`src/rtl/plot_port_arbiter.sv`:
```
// Round-robin owner of the framebuffer write port: grants one client a solid
// box fill, plots it row-major at one pixel per clock, then pulses done.
module plot_port_arbiter #(
  parameter int X_W   = 8,
  parameter int Y_W   = 7,
  parameter int COL_W = 3,
  parameter int BOX_W = 4,
  parameter int BOX_H = 4
) (
  input  logic             clk,
  input  logic             reset_n,
  input  logic [1:0]       req,
  input  logic [X_W-1:0]   x0,
  input  logic [X_W-1:0]   x1,
  input  logic [Y_W-1:0]   y0,
  input  logic [Y_W-1:0]   y1,
  input  logic [COL_W-1:0] col0,
  input  logic [COL_W-1:0] col1,
  output logic [1:0]       gnt,
  output logic [1:0]       done,
  output logic             busy,
  output logic [X_W-1:0]   vga_x,
  output logic [Y_W-1:0]   vga_y,
  output logic [COL_W-1:0] vga_colour,
  output logic             vga_plot,
  output logic [1:0]       fsm_state
);

  localparam int DXW = (BOX_W > 1) ? $clog2(BOX_W) : 1;
  localparam int DYW = (BOX_H > 1) ? $clog2(BOX_H) : 1;

  typedef enum logic [1:0] {
    IDLE = 2'd0,
    SCAN = 2'd1,
    DONE = 2'd2
  } state_t;

  // Handshake: req is a level sampled only in IDLE; the granted client sees
  // gnt for the whole burst and done for exactly one cycle at its end.
  state_t         state;
  logic           owner;
  logic           last_served;
  logic [X_W-1:0] ox;
  logic [Y_W-1:0] oy;
  logic [DXW-1:0] dx;
  logic [DYW-1:0] dy;

  logic             winner;
  logic [X_W-1:0]   sel_x;
  logic [Y_W-1:0]   sel_y;
  logic [COL_W-1:0] sel_col;
  logic             dx_last;
  logic             dy_last;
  logic [DXW-1:0]   dx_nxt;
  logic [DYW-1:0]   dy_nxt;

  assign fsm_state = state;

  always_comb begin
    winner  = (req == 2'b11) ? ~last_served : req[1];
    sel_x   = winner ? x1 : x0;
    sel_y   = winner ? y1 : y0;
    sel_col = winner ? col1 : col0;
    dx_last = (dx == DXW'(BOX_W - 1));
    dy_last = (dy == DYW'(BOX_H - 1));
    dx_nxt  = dx_last ? '0 : dx + DXW'(1);
    dy_nxt  = dx_last ? dy + DYW'(1) : dy;
  end

  always_ff @(posedge clk) begin
    if (!reset_n) begin
      state       <= IDLE;
      owner       <= 1'b0;
      last_served <= 1'b1;
      ox          <= '0;
      oy          <= '0;
      dx          <= '0;
      dy          <= '0;
      gnt         <= '0;
      done        <= '0;
      busy        <= 1'b0;
      vga_x       <= '0;
      vga_y       <= '0;
      vga_colour  <= '0;
      vga_plot    <= 1'b0;
    end else begin
      case (state)
        IDLE: begin
          done <= '0;
          if (|req) begin
            // First pixel is the origin itself, so it goes out with the grant.
            owner      <= winner;
            ox         <= sel_x;
            oy         <= sel_y;
            gnt        <= winner ? 2'b10 : 2'b01;
            busy       <= 1'b1;
            vga_x      <= sel_x;
            vga_y      <= sel_y;
            vga_colour <= sel_col;
            vga_plot   <= 1'b1;
            dx         <= '0;
            dy         <= '0;
            state      <= SCAN;
          end
        end
        SCAN: begin
          if (dx_last && dy_last) begin
            vga_plot <= 1'b0;
            done     <= owner ? 2'b10 : 2'b01;
            state    <= DONE;
          end else begin
            dx    <= dx_nxt;
            dy    <= dy_nxt;
            vga_x <= ox + X_W'(dx_nxt);
            vga_y <= oy + Y_W'(dy_nxt);
          end
        end
        DONE: begin
          done        <= '0;
          gnt         <= '0;
          busy        <= 1'b0;
          last_served <= owner;
          dx          <= '0;
          dy          <= '0;
          state       <= IDLE;
        end
        default: state <= IDLE;
      endcase
    end
  end

endmodule

```
`config.mk`:
```
export PLATFORM = ihp-sg13g2
export DESIGN_NAME = plot_port_arbiter
export DESIGN_NICKNAME = d
export VERILOG_FILES = /design/src/rtl/plot_port_arbiter.sv
export SDC_FILE = /design/constraint.sdc
export NUM_CORES = 1
export LEC_CHECK = 0
export ABC_AREA = 1
export BUFFER_PORTS_ARGS = -buffer_cell sg13g2_buf_2
export CAP_MARGIN = 20
export CORE_ASPECT_RATIO = 1.4
export CORE_MARGIN = 17
export CORE_UTILIZATION = 50
export CTS_BUF_LIST = sg13g2_buf_2
export CTS_CLUSTER_DIAMETER = 50
export CTS_CLUSTER_SIZE = 6
export DETAILED_ROUTE_END_ITERATION = 12
export GPL_ROUTABILITY_DRIVEN = 0
export HOLD_SLACK_MARGIN = 0.02
export PLACE_DENSITY = 0.72
export SYNTH_ARGS = -nofsm -noshare
export SYNTH_HDL_FRONTEND = slang
export SYNTH_SLANG_ARGS = --single-unit
```
`constraint.sdc`:
```
create_clock -name clk -period 1.8 [get_ports clk]
set_clock_uncertainty 0.15 [all_clocks]
set_input_delay 0.18 -clock clk [delete_from_list [all_inputs] [get_ports clk]]
set_output_delay 0.18 -clock clk [all_outputs]
set_load 0.05 [all_outputs]
```
* Yosys cells after proc, flatten, opt, wreduce, memory -nomap -nowiden
Index checks and enable logic that the tools add are counted.
** Operators by class
- Multiplexer cells :: 30
- $add $sub $neg :: 4
- Reduce and logical (&&, ||, !) cells :: 15
- Equal/unequal tests :: 8
- Bitwise logic cells :: 1
** Operator list (number)
- $mux W8 :: 3
- $mux W2 :: 11
- $mux W7 :: 3
- $pmux W8 S2 :: 1
- $pmux W7 S2 :: 1
- $pmux W2 S2 :: 3
- $pmux W2 S3 :: 2
- $reduce_and A3 Y1 :: 3
- $add A8 B2 Y8 :: 1
- $eq A2 B2 Y1 const B :: 4
- $reduce_and A2 Y1 :: 4
- $add A7 B2 Y7 :: 1
- $ne A2 B2 Y1 const B :: 3
- $reduce_bool A2 Y1 :: 3
- $add A2 B1 Y2 const B :: 2
- $pmux W1 S2 :: 2
- $reduce_or A2 Y1 :: 2
- $mux W1 :: 3
- $mux W3 :: 1
- $reduce_bool A3 Y1 :: 1
- $eq A2 B1 Y1 const B :: 1
- $logic_not A2 Y1 :: 1
- $logic_and A1 B1 Y1 :: 1
- $not A1 Y1 :: 1
** Storage, ports and cells
- Flip-flop bits (word level) :: 47
- Logic and storage cells :: 72
- Output and inout bits :: 26

* Longest topological paths before layout
Gate-level depths: netlist of the first run.
- Depth after elaboration :: 5
- Depth in mapped cells :: 12

* Worst setup path after synthesis of the first run
No wires, ideal clock.
- Kind :: register -> register
- From :: register state[0] (netlist: fsm_state[0])
- To :: register vga_x[7]
- Data required time :: 1.529 ns
- Arrival :: 1.127 ns
- Stages on the path, launching flop included :: 10
- Path slack :: 0.402 ns
- Path buffers :: 1
- Library setup time :: 0.121 ns
- Cell sequence :: dfrbpq_1 inv_1 nor2_2 inv_1 nor2_2 nor2_2 buf_4 a21oi_1 nand2_1 a21oi_2
** Between the ends
- Word-level cells in the longest chain between the ends :: 3
- Elaborated cells between the ends (all ways) :: 7
- Classes of those cells :: eq/ne (3); mux (1); reduce/logical (3)
** Ends and longest elaborated chain
- from (decl) :: RTL line 40 : state_t state;
- from (signal assigned) :: RTL line 72 : state <= IDLE;
- from (signal assigned) :: RTL line 103 : state <= SCAN;
- from (signal assigned) :: RTL line 110 : state <= DONE;
- $eq A2 B1 Y1 or $logic_not A2 Y1 (tied branches) :: RTL line 87 : case (state)
- $ne A2 B2 Y1 (no source line) or $reduce_bool A2 Y1 (tied branches)
- $reduce_and A3 Y1 (no source line)
- to (signal assigned) :: RTL line 97 : vga_x <= sel_x;
- to (signal assigned) :: RTL line 114 : vga_x <= ox + X_W'(dx_nxt);
- to (decl) :: RTL line 22 : output logic [X_W-1:0] vga_x,
Several ways; a longest one is shown, not always the timed one.
A chain may end at the register's enable or synchronous reset.

* Final worst setup path of the first run
- From :: register state[1] (netlist: fsm_state[1])
- To :: register vga_colour[0]
** Between the ends
- Word-level cells in the longest chain between the ends :: 2
** Ends and longest elaborated chain
- $logic_not A2 Y1 :: RTL line 87
- $reduce_and A2 Y1 (no source line)
- to (signal assigned) :: RTL line 99 : vga_colour <= sel_col;
- to (decl) :: RTL line 24 : output logic [COL_W-1:0] vga_colour,
No other way between the ends.

==> impl_metrics.csv, run 1 <==
group,metric,value,unit
outcome,status,"finished clean",
worst_setup_path,path_class,"register to register",
synth,synth_top_area_cell,"dfrbpq_1",
timing,slew_violations,0,
synth,yosys_warnings,1,
timing,relSlewSlack,0.843,
worst_setup_path,worstPathRequired,1.78,ns
finish,n_antenna_cell,0,
detailed_routing,drc,0,
global_routing,grtUsageTotal,0.0775,
synth,netlist_instances,317,
timing,fin_tns_setup,0,ns
synth,avgSynthCellArea,14.8,um^2
worst_setup_path,cpMaxStageDelayCell,"nor3_1",
place,hpwl,7400,um
finish,drive_above_1_share,0.194,
finish,fin_nets,500,
clock_tree,htreeDepth,3,
timing,tightest_slew,0.393,ns
pwr,netSwitchingPower,0.535,mW
pwr,intPower,1.76,mW
timing,min_period,1.57,ns
clock_tree,cts_buffers,9,
timing,drv_fanout,0,
worst_setup_path,crit_buf_inv,1,
worst_setup_path,cp-end-kind,"register",
global_routing,grt_pass1_wl,15000,um
job,maxCapViolCount,0,
detailed_routing,ant_nets,0,
floorplan,initial_core_util,0.528,
pwr,power.total,2.30,mW
floorplan,ios,66,
pwr,p_clk_frac,0.137,
timing,setup_viol,0,
synth,synthesis.area,0.00469,mm^2
global_routing,antenna_found_initial,0,
pwr,power_density,393,mW/mm^2
detailed_routing,initialDrtViolationCount,142,
pwr,comb_power_share,0.187,
clock_tree,cts_resized,0,
pwr,pwr-share-seq,0.676,
synth,synthTopCellsByArea,"dfrbpq_1 (49%), o21ai_1 (8.9%), a21oi_1 (8.5%), nand2_1 (5.3%), nor2_1 (4.8%)",
global_routing,grt_pass1_vias,2463,
worst_setup_path,critPathLaunchType,"register",
clock_tree,cts_buffer_depth,2,
finish,syn_to_final_growth,24.7,%
floorplan,coreArea,0.00889,mm^2
timing,finalHoldViolCount,0,
detailed_routing,routedWlPerCell,20.3,um
detailed_routing,vias,2384,
pwr,leakagePower,209,nW
timing,rsz0062_at_grt,"false",
floorplan,die_h,149,um
worst_setup_path,critPathMaxStageDelay,0.33,ns
global_routing,grt_max_degree,9,
detailed_routing,firstDrtPassIters,4,
clock_tree,root_buffer,"buf_2",
global_routing,overflow,0,
clock_tree,cts_hold_buf,6,
clock_tree,cts_setup_buffers,0,
worst_setup_path,crit_chain,"nor4_1 -> nor3_1 -> inv_1 -> nor2_1 -> a22oi_1 -> a21oi_1",
floorplan,die_area,0.0172,mm^2
worst_setup_path,critPathTopFamily,"simple AND/OR/NAND/NOR gates",
hold_path,hold_path_class,"primary input to register",
place,port_buffers,65,
clock_tree,cts_tree,"built",
timing,max_freq,0.636,GHz
worst_setup_path,worstPathArrival,1.55,ns
floorplan,num_rows,29,
worst_setup_path,crit_fanout,7,
clock_tree,clk_pin_slew,0.07,ns
synth,ys_ff_latch,47,
floorplan,n_tap_cell,0,
synth,ys_seq_area_frac,0.491,
synth,yosysTopAreaCellShare,0.491,
floorplan,fp.dieW,116,um
synth,yosysUniqueCellTypes,26,
pwr,swShare,0.233,
pwr,ir_drop,0.00399,V
clock_tree,cts.sinks,47,
clock_tree,clock_latency,0.26,ns
detailed_routing,routed_wl,9340,um
detailed_routing,drt-vias-per-instance,5.19,
timing,period_share,0.874,
==> logic make-up after synthesis <==
family | after synthesis | synth area share
other | 1 | 0.00155
AND/OR/NAND/NOR | 122 | 0.219
flip-flops | 47 | 0.491
buffers and inverters | 41 | 0.0700
XOR/XNOR | 7 | 0.0217
AO/OA/AOI/OAI | 99 | 0.197
==> layout by cell type, fill, tap and decap left out <==
cell type	count
nand3b_1	1
nor4_1	1
nand4_1	2
a21oi_2	3
nand2b_1	20
nor2b_1	2
buf_1	30
a22oi_1	6
dfrbpq_1	47
nor3_1	5
nor2_2	7
inv_1	25
tiehi	47
o21ai_1	46
buf_2	74
nand3_1	14
nand2_2	3
dlygate4sd3_1	8
nor3_2	1
nor2_1	31
a21oi_1	44
nor2b_2	1
nand2_1	34
xnor2_1	6
xor2_1	1
==> Yosys cell counts (all sizes together) <==
| library cell | number |
|---|---|
| o21ai | 46 |
| a21oi | 47 |
| nor2b | 3 |
| nand3b | 1 |
| inv | 24 |
| tiehi | 1 |
| nor2 | 38 |
| buf | 17 |
| nand3 | 14 |
| xor2 | 1 |
| dfrbpq | 47 |
| xnor2 | 6 |
| a22oi | 6 |
| nor4 | 1 |
| nand2b | 20 |
| nor3 | 6 |
| nand4 | 2 |
| nand2 | 37 |
==> layer usage <==
metal,track usage,wire (um),up-vias
Metal4,0,174,0
Metal1,-,-,1330
Metal5,0,0,-
Metal2,0.218,5460,1024
Metal3,0.108,3700,30
==> worst min-delay path, cell delays in order <==
cell     delay [ns]
buf_2          0.06
o21ai_1        0.12
a21oi_1        0.06
==> worst paths after layout <==
path	slack, ns	start	to	cells past startpoint
worst min register to register	0.16	busy$_SDFFE_PN0P_	busy$_SDFFE_PN0P_	2
worst max register to register	0.23	fsm_state[1]$_SDFFE_PN0P_	vga_colour[0]$_SDFFE_PN0P_	6
worst min-delay path	0.03	y1[0]	oy[0]$_SDFFE_PN0P_	3
worst max-delay path	0.23	fsm_state[1]$_SDFFE_PN0P_	vga_colour[0]$_SDFFE_PN0P_	6
==> sequential cells by signal (all words and copies together), names as in the netlist, 2 cells and up <==
register,flops
ox,8
vga_x,8
oy,7
vga_y,7
vga_colour,3
done,2
dx,2
dy,2
fsm_state,2
gnt,2
==> cell type report <==
type / instances / area [um^2]
clock buffer: 9 / 81.6
clock inverter: 1 / 5.44
fill: 515 / 3040
inverter: 24 / 131
multi-input combinational: 228 / 2050
sequential: 47 / 2300
tie: 47 / 341
timing repair buffer: 103 / 938
==> power groups by stage <==
stage / Sequential (mW) / Clock [mW] / Combinational [mW]
finish: 1.56 / 0.315 / 0.430
global route: 1.56 / 0.357 / 0.477
floorplan: 1.66 / 0 / 0.213
detailed placement: 1.58 / 0 / 0.419
CTS: 1.56 / 0.323 / 0.428
global placement: 1.58 / 0 / 0.414
==> metrics by stage <==
step | cell area (um^2) | setup WS, ns | util | instances | hold slack (ns)
floorplan | 5030 | 0.402 | - | 363 | 0.134
global placement | 5640 | 0.276 | 0.634 | 441 | 0.142
detailed placement | 5640 | 0.259 | 0.634 | 441 | 0.146
CTS | 5820 | 0.237 | 0.655 | 457 | 0.0246
global route | 5850 | 0.0639 | 0.658 | 459 | 0.0234
finish | 5850 | 0.227 | 0.658 | 459 | 0.0335
No activity file was read; power rests on OpenSTA's default activity.
==> inputs of run 2 (changes only) <==
- CTS_BUF_LIST: sg13g2_buf_2 -> not set
==> run 2 against run 1 <==
Net effect:
- setup slack gained 0.0064 ns
- non-clock buffer count fell by 2
- power rose by 4.1%
- global-route usage barely moved
- register-to-register slack barely moved
- critical path type unchanged
==> impl_metrics.csv, run 2 (synthesis gave the netlist of run 1 again) <==
group,metric,value,unit
outcome,status,"finished clean",
detailed_routing,routedLengthmetal2,5470,um
pwr,leakagePower,208,nW
worst_setup_path,cp-end-kind,"register",
floorplan,n_tap_cell,0,
timing,tightest_slew,0.389,ns
clock_tree,cts_buffers,9,
global_routing,antenna_found_initial,0,
clock_tree,clk_pin_slew,0.04,ns
timing,fin_tns_setup,0,ns
timing,max_freq,0.638,GHz
finish,final_common_cell,"buf_2",
detailed_routing,initialDrtViolationCount,138,
clock_tree,cts.sinks,47,
worst_setup_path,critPathLaunchType,"register",
worst_setup_path,cpMaxStageDelayCell,"nor3_1",
worst_setup_path,worstPathArrival,1.51,ns
finish,syn_to_final_growth,25.1,%
detailed_routing,vias,2378,
pwr,netSwitchingPower,0.539,mW
timing,finalHoldViolCount,0,
pwr,pwr-share-seq,0.653,
clock_tree,root_buffer,"buf_4",
pwr,ir_drop,0.00398,V
timing,hold_slack,0.0667,ns
timing,postLayoutSetupSlackWorst,0.233,ns
clock_tree,cts_buffer_depth,2,
timing,relSlewSlack,0.845,
timing,rsz0062_at_grt,"false",
worst_setup_path,path_class,"register to register",
timing,period_share,0.871,
floorplan,fp.dieW,116,um
pwr,power_density,408,mW/mm^2
worst_setup_path,startpoint,"fsm_state[1]$_SDFFE_PN0P_",
worst_setup_path,r2r-end,"vga_colour[0]$_SDFFE_PN0P_",
detailed_routing,firstDrtPassIters,4,
detailed_routing,wl_metal4,144,um
clock_tree,htreeDepth,3,
timing,drv_fanout,0,
detailed_routing,drc,0,
worst_setup_path,r2r_cells,6,
detailed_routing,ant_nets,0,
hold_path,hold_path_class,"primary input to register",
floorplan,die_h,149,um
worst_setup_path,reg2reg_slack,0.23,ns
floorplan,die_area,0.0172,mm^2
finish,top_regs,"ox x8, vga_x x8",
finish,final_cell_mix,"buf_2 (65), dfrbpq_1 (47), tiehi (47), o21ai_1 (46), a21oi_1 (44)",
worst_setup_path,crit_fanout,7,
detailed_routing,wl_metal3,3700,um
global_routing,grt_pass1_wl,15000,um
finish,n_antenna_cell,0,
global_routing,grt_max_degree,9,
finish,fillers,514,
worst_setup_path,critPathMaxStageDelay,0.32,ns
detailed_routing,drt-vias-per-instance,5.20,
floorplan,ios,66,
clock_tree,clock_latency,0.22,ns
timing,setup_viol,0,
timing,min_period,1.57,ns
clock_tree,cts_tree,"built",
job,maxCapViolCount,0,
pwr,p_clk_frac,0.168,
place,hpwl,7400,um
finish,drive_above_1_share,0.195,
pwr,intPower,1.86,mW
global_routing,overflow,0,
worst_setup_path,crit_chain,"nor4_1 -> nor3_1 -> inv_1 -> nor2_1 -> a22oi_1 -> a21oi_1",
floorplan,num_rows,29,
finish,fin_nets,498,
detailed_routing,routed_wl,9320,um
worst_setup_path,timing.rr.start,"fsm_state[1]$_SDFFE_PN0P_",
floorplan,initial_core_util,0.528,
pwr,comb_power_share,0.179,
worst_setup_path,worstPathRequired,1.74,ns
global_routing,grtUsageTotal,0.0779,
global_routing,grt_pass1_vias,2461,
place,port_buffers,65,
place,dp_slack,0.259,ns
floorplan,coreArea,0.00889,mm^2
detailed_routing,routedWlPerCell,20.4,um
clock_tree,cts_resized,0,
worst_setup_path,crit_end,"vga_colour[0]$_SDFFE_PN0P_",
pwr,swShare,0.225,
timing,slew_violations,0,
run 2: changes by cell type in the layout (fill, tap and decap cells not counted), sizes merged:
cell         delta
dlygate4sd3     -2
run 2: power by group through the flow:
| stage | logic (mW) | clock network (mW) | registers (mW) |
|---|---|---|---|
| floorplan | 0.213 | 0 | 1.66 |
| global placement | 0.414 | 0 | 1.58 |
| detailed placement | 0.419 | 0 | 1.58 |
| CTS | 0.428 | 0.417 | 1.56 |
| global route | 0.474 | 0.452 | 1.57 |
| finish | 0.428 | 0.403 | 1.56 |
run 2: area by class of cell:
class,instances,area [um^2],share of cell area
clock buffers,9,131,0.0223
multi-input cells,228,2050,0.350
tie cells,47,341,0.0581
repair buffers,101,905,0.154
clock inverters,1,5.44,0.000927
inverters,24,131,0.0223
flip-flops and latches,47,2300,0.392
run 2: timing repair:
item                                   in CTS  in global routing
hold buffers                                6                  0
setup buffers                               0                  0
endpoints found under the hold margin       3                  0
run 2: worst min-delay path by stage:
stage | from | to | slack [ns] | depth (start not counted)
finish | x1[5] | ox[5]$_SDFFE_PN0P_ | 0.07 | 3
global route | x1[4] | ox[4]$_SDFFE_PN0P_ | 0.05 | 3
CTS | y1[0] | oy[0]$_SDFFE_PN0P_ | 0.06 | 3
detailed placement | gnt[0]$_SDFFE_PN0P_ | gnt[0]$_SDFFE_PN0P_ | 0.15 | 2
global placement | vga_y[6]$_SDFFE_PN0P_ | vga_y[6]$_SDFFE_PN0P_ | 0.14 | 2
floorplan | dy[1]$_SDFFE_PN0P_ | dy[1]$_SDFFE_PN0P_ | 0.13 | 2
run 2: layer usage:
| layer | global-route usage | up-vias | share of wire |
|---|---|---|---|
| Metal5 | 0 | - | 0 |
| Metal2 | 0.220 | 1023 | 0.59 |
| Metal1 | - | 1326 | - |
| Metal3 | 0.108 | 29 | 0.40 |
| Metal4 | 0 | 0 | 0.015 |
run 2: critical path: cells and delay by family (launching register included):
family / cells / cell delay [ns]
AND/OR/NAND/NOR: 3 / 0.60
flip-flops: 1 / 0.26
buffers and inverters: 1 / 0.24
AO/OA/AOI/OAI: 2 / 0.18
run 2: through the flow:
stage | power, mW | cell area, um^2 | instances | utilization
finish | 2.39 | 5870 | 457 | 0.660
global route | 2.50 | 5870 | 457 | 0.660
CTS | 2.41 | 5870 | 457 | 0.660
detailed placement | 2.00 | 5640 | 441 | 0.634
global placement | 1.99 | 5640 | 441 | 0.634
floorplan | 1.88 | 5030 | 363 | -
==> inputs of run 3 (changes only) <==
- BUFFER_PORTS_ARGS: -buffer_cell sg13g2_buf_2 -> not set
- DONT_BUFFER_PORTS: not set -> 1
- PLACE_DENSITY: 0.72 -> 0.63
- TNS_END_PERCENT: not set -> 1
==> run 3 against run 2 <==
Net effect:
- core utilization fell by 4.1 points
- first-iteration DRC count fell by 24%
- via count fell by 4.5%
- largest cell class unchanged
- highest routed layer unchanged
- largest power group unchanged
==> impl_metrics.csv, run 3 (synthesis gave the netlist of run 1 again) <==
group,metric,value,unit
outcome,status,"finished clean",
worst_setup_path,r2r_cells,7,
timing,max_freq,0.634,GHz
clock_tree,cts_hold_buf,20,
pwr,ir_drop,0.00515,V
pwr,leakagePower,237,nW
place,hpwl,7000,um
clock_tree,root_buffer,"buf_4",
worst_setup_path,crit_end,"ox[5]$_SDFFE_PN0P_",
detailed_routing,routed_wl,9140,um
worst_setup_path,cp-end-kind,"register",
detailed_routing,drc,0,
detailed_routing,routedWlPerCell,22.6,um
floorplan,die_area,0.0172,mm^2
clock_tree,htreeDepth,3,
worst_setup_path,timing.rr.start,"fsm_state[1]$_SDFFE_PN0P_",
worst_setup_path,crit_top_cell,"buf_1",
worst_setup_path,crit_buf_inv,3,
detailed_routing,initialDrtViolationCount,105,
timing,drv_fanout,0,
worst_setup_path,crit_chain,"nor4_1 -> nor3_1 -> buf_2 -> buf_1 -> buf_1 -> o21ai_1 -> a21oi_1",
global_routing,grt_max_degree,29,
timing,slew_violations,0,
floorplan,num_rows,29,
global_routing,grt_pass1_wl,14300,um
clock_tree,cts.sinks,47,
place,port_buffers,0,
clock_tree,cts_tree,"built",
clock_tree,clk_pin_slew,0.05,ns
timing,setup_viol,0,
global_routing,antenna_found_initial,0,
timing,fin_tns_setup,0,ns
worst_setup_path,cpMaxStageDelayCell,"nor3_1",
worst_setup_path,critPathLaunchType,"register",
finish,fin_nets,446,
floorplan,fp.dieW,116,um
floorplan,initial_core_util,0.528,
worst_setup_path,critPathTopFamily,"buffers and inverters",
worst_setup_path,reg2reg_slack,0.22,ns
finish,top_regs,"ox x8, vga_x x8",
floorplan,coreArea,0.00889,mm^2
place,placed_cells,371,
timing,tightest_slew,0.355,ns
timing,min_period,1.58,ns
worst_setup_path,worstPathArrival,1.53,ns
global_routing,overflow,0,
worst_setup_path,r2r-end,"ox[5]$_SDFFE_PN0P_",
clock_tree,clock_latency,0.23,ns
finish,n_antenna_cell,0,
detailed_routing,firstDrtPassIters,4,
clock_tree,cts_buffer_depth,2,
clock_tree,cts_resized,0,
clock_tree,cts_setup_buffers,0,
timing,period_share,0.876,
finish,syn_to_final_growth,17.3,%
pwr,power_density,429,mW/mm^2
floorplan,ios,66,
timing,rsz0062_at_grt,"false",
finish,fillers,478,
job,maxCapViolCount,0,
finish,final_cell_mix,"dfrbpq_1 (47), tiehi (47), o21ai_1 (46), a21oi_1 (44), nand2_1 (34)",
global_routing,grt_pass1_vias,2214,
worst_setup_path,startpoint,"fsm_state[1]$_SDFFE_PN0P_",
worst_setup_path,critPathMaxStageDelay,0.30,ns
hold_path,hold_path_class,"primary input to register",
worst_setup_path,worstPathRequired,1.75,ns
floorplan,die_h,149,um
clock_tree,cts_buffers,9,
timing,finalHoldViolCount,0,
detailed_routing,ant_nets,0,
detailed_routing,vias,2270,
timing,relSlewSlack,0.858,
global_routing,grtUsageTotal,0.0746,
finish,instances_no_fill,405,
floorplan,n_tap_cell,0,
worst_setup_path,crit_fanout,8,
worst_setup_path,path_class,"register to register",
detailed_routing,drt-vias-per-instance,5.60,
worst_setup_path,cp.depth,7,
finish,drive_above_1_share,0.0617,
==> run 3: changes by cell type in the layout (fill, tap and decap cells not counted) <==
cell           change
buf_2             -64
buf_1              -2
dlygate4sd3_1     +14
==> run 3: report_power, final <==
part           internal [mW]  switching, mW
combinational          0.117          0.174
sequential              1.52          0.137
clock                  0.186          0.226
total                   1.83          0.536
==> run 3: metrics by stage <==
| stage | utilization | power (mW) | cell area [um^2] | worst slack, ns | hold slack [ns] |
|---|---|---|---|---|---|
| global route | 0.619 | 2.46 | 5500 | 0.0481 | 0.0223 |
| finish | 0.619 | 2.36 | 5500 | 0.223 | 0.0305 |
| detailed placement | 0.564 | 1.93 | 5010 | 0.251 | 0.146 |
| global placement | 0.564 | 1.93 | 5010 | 0.287 | 0.143 |
| floorplan | - | 1.88 | 5030 | 0.402 | 0.134 |
| CTS | 0.616 | 2.38 | 5470 | 0.105 | 0.0211 |
==> run 3: layout make-up <==
class | instances | area [um^2] | area share
Sequential cell | 47 | 2300 | 0.418
Timing Repair Buffer | 49 | 539 | 0.0979
Clock buffer | 9 | 131 | 0.0237
Clock inverter | 1 | 5.44 | 0.000989
Multi-Input combinational cell | 228 | 2050 | 0.373
Inverter | 24 | 131 | 0.0237
Tie cell | 47 | 341 | 0.0620
==> run 3: how the worst min path moves through the flow <==
stage                  startpoint                  endpoint  slack [ns]  cells after the start
2_1_floorplan  dy[1]$_SDFFE_PN0P_        dy[1]$_SDFFE_PN0P_        0.13                      2
3_3_place_gp              reset_n  last_served$_SDFFE_PN1P_        0.14                      1
3_5_place_dp              reset_n  last_served$_SDFFE_PN1P_        0.15                      1
4_1_cts                     y0[3]        oy[3]$_SDFFE_PN0P_        0.02                      3
5_1_grt                     y0[3]        oy[3]$_SDFFE_PN0P_        0.02                      3
6_report                    x0[5]        ox[5]$_SDFFE_PN0P_        0.03                      3
==> run 3: per-layer routing <==
metal | track usage | vias up | wire length, um
Metal5 | 0 | - | 0
Metal2 | 0.197 | 996 | 4990
Metal4 | 0 | 0 | 230
Metal1 | - | 1228 | -
Metal3 | 0.114 | 46 | 3920
==> run 3: worst reg2reg max path, stage delays in order, from the launching register on <==
cell      delay [ns]
dfrbpq_1        0.25
nor4_1          0.09
nor3_1          0.30
buf_2           0.22
buf_1           0.11
buf_1           0.16
o21ai_1         0.09
a21oi_1         0.08
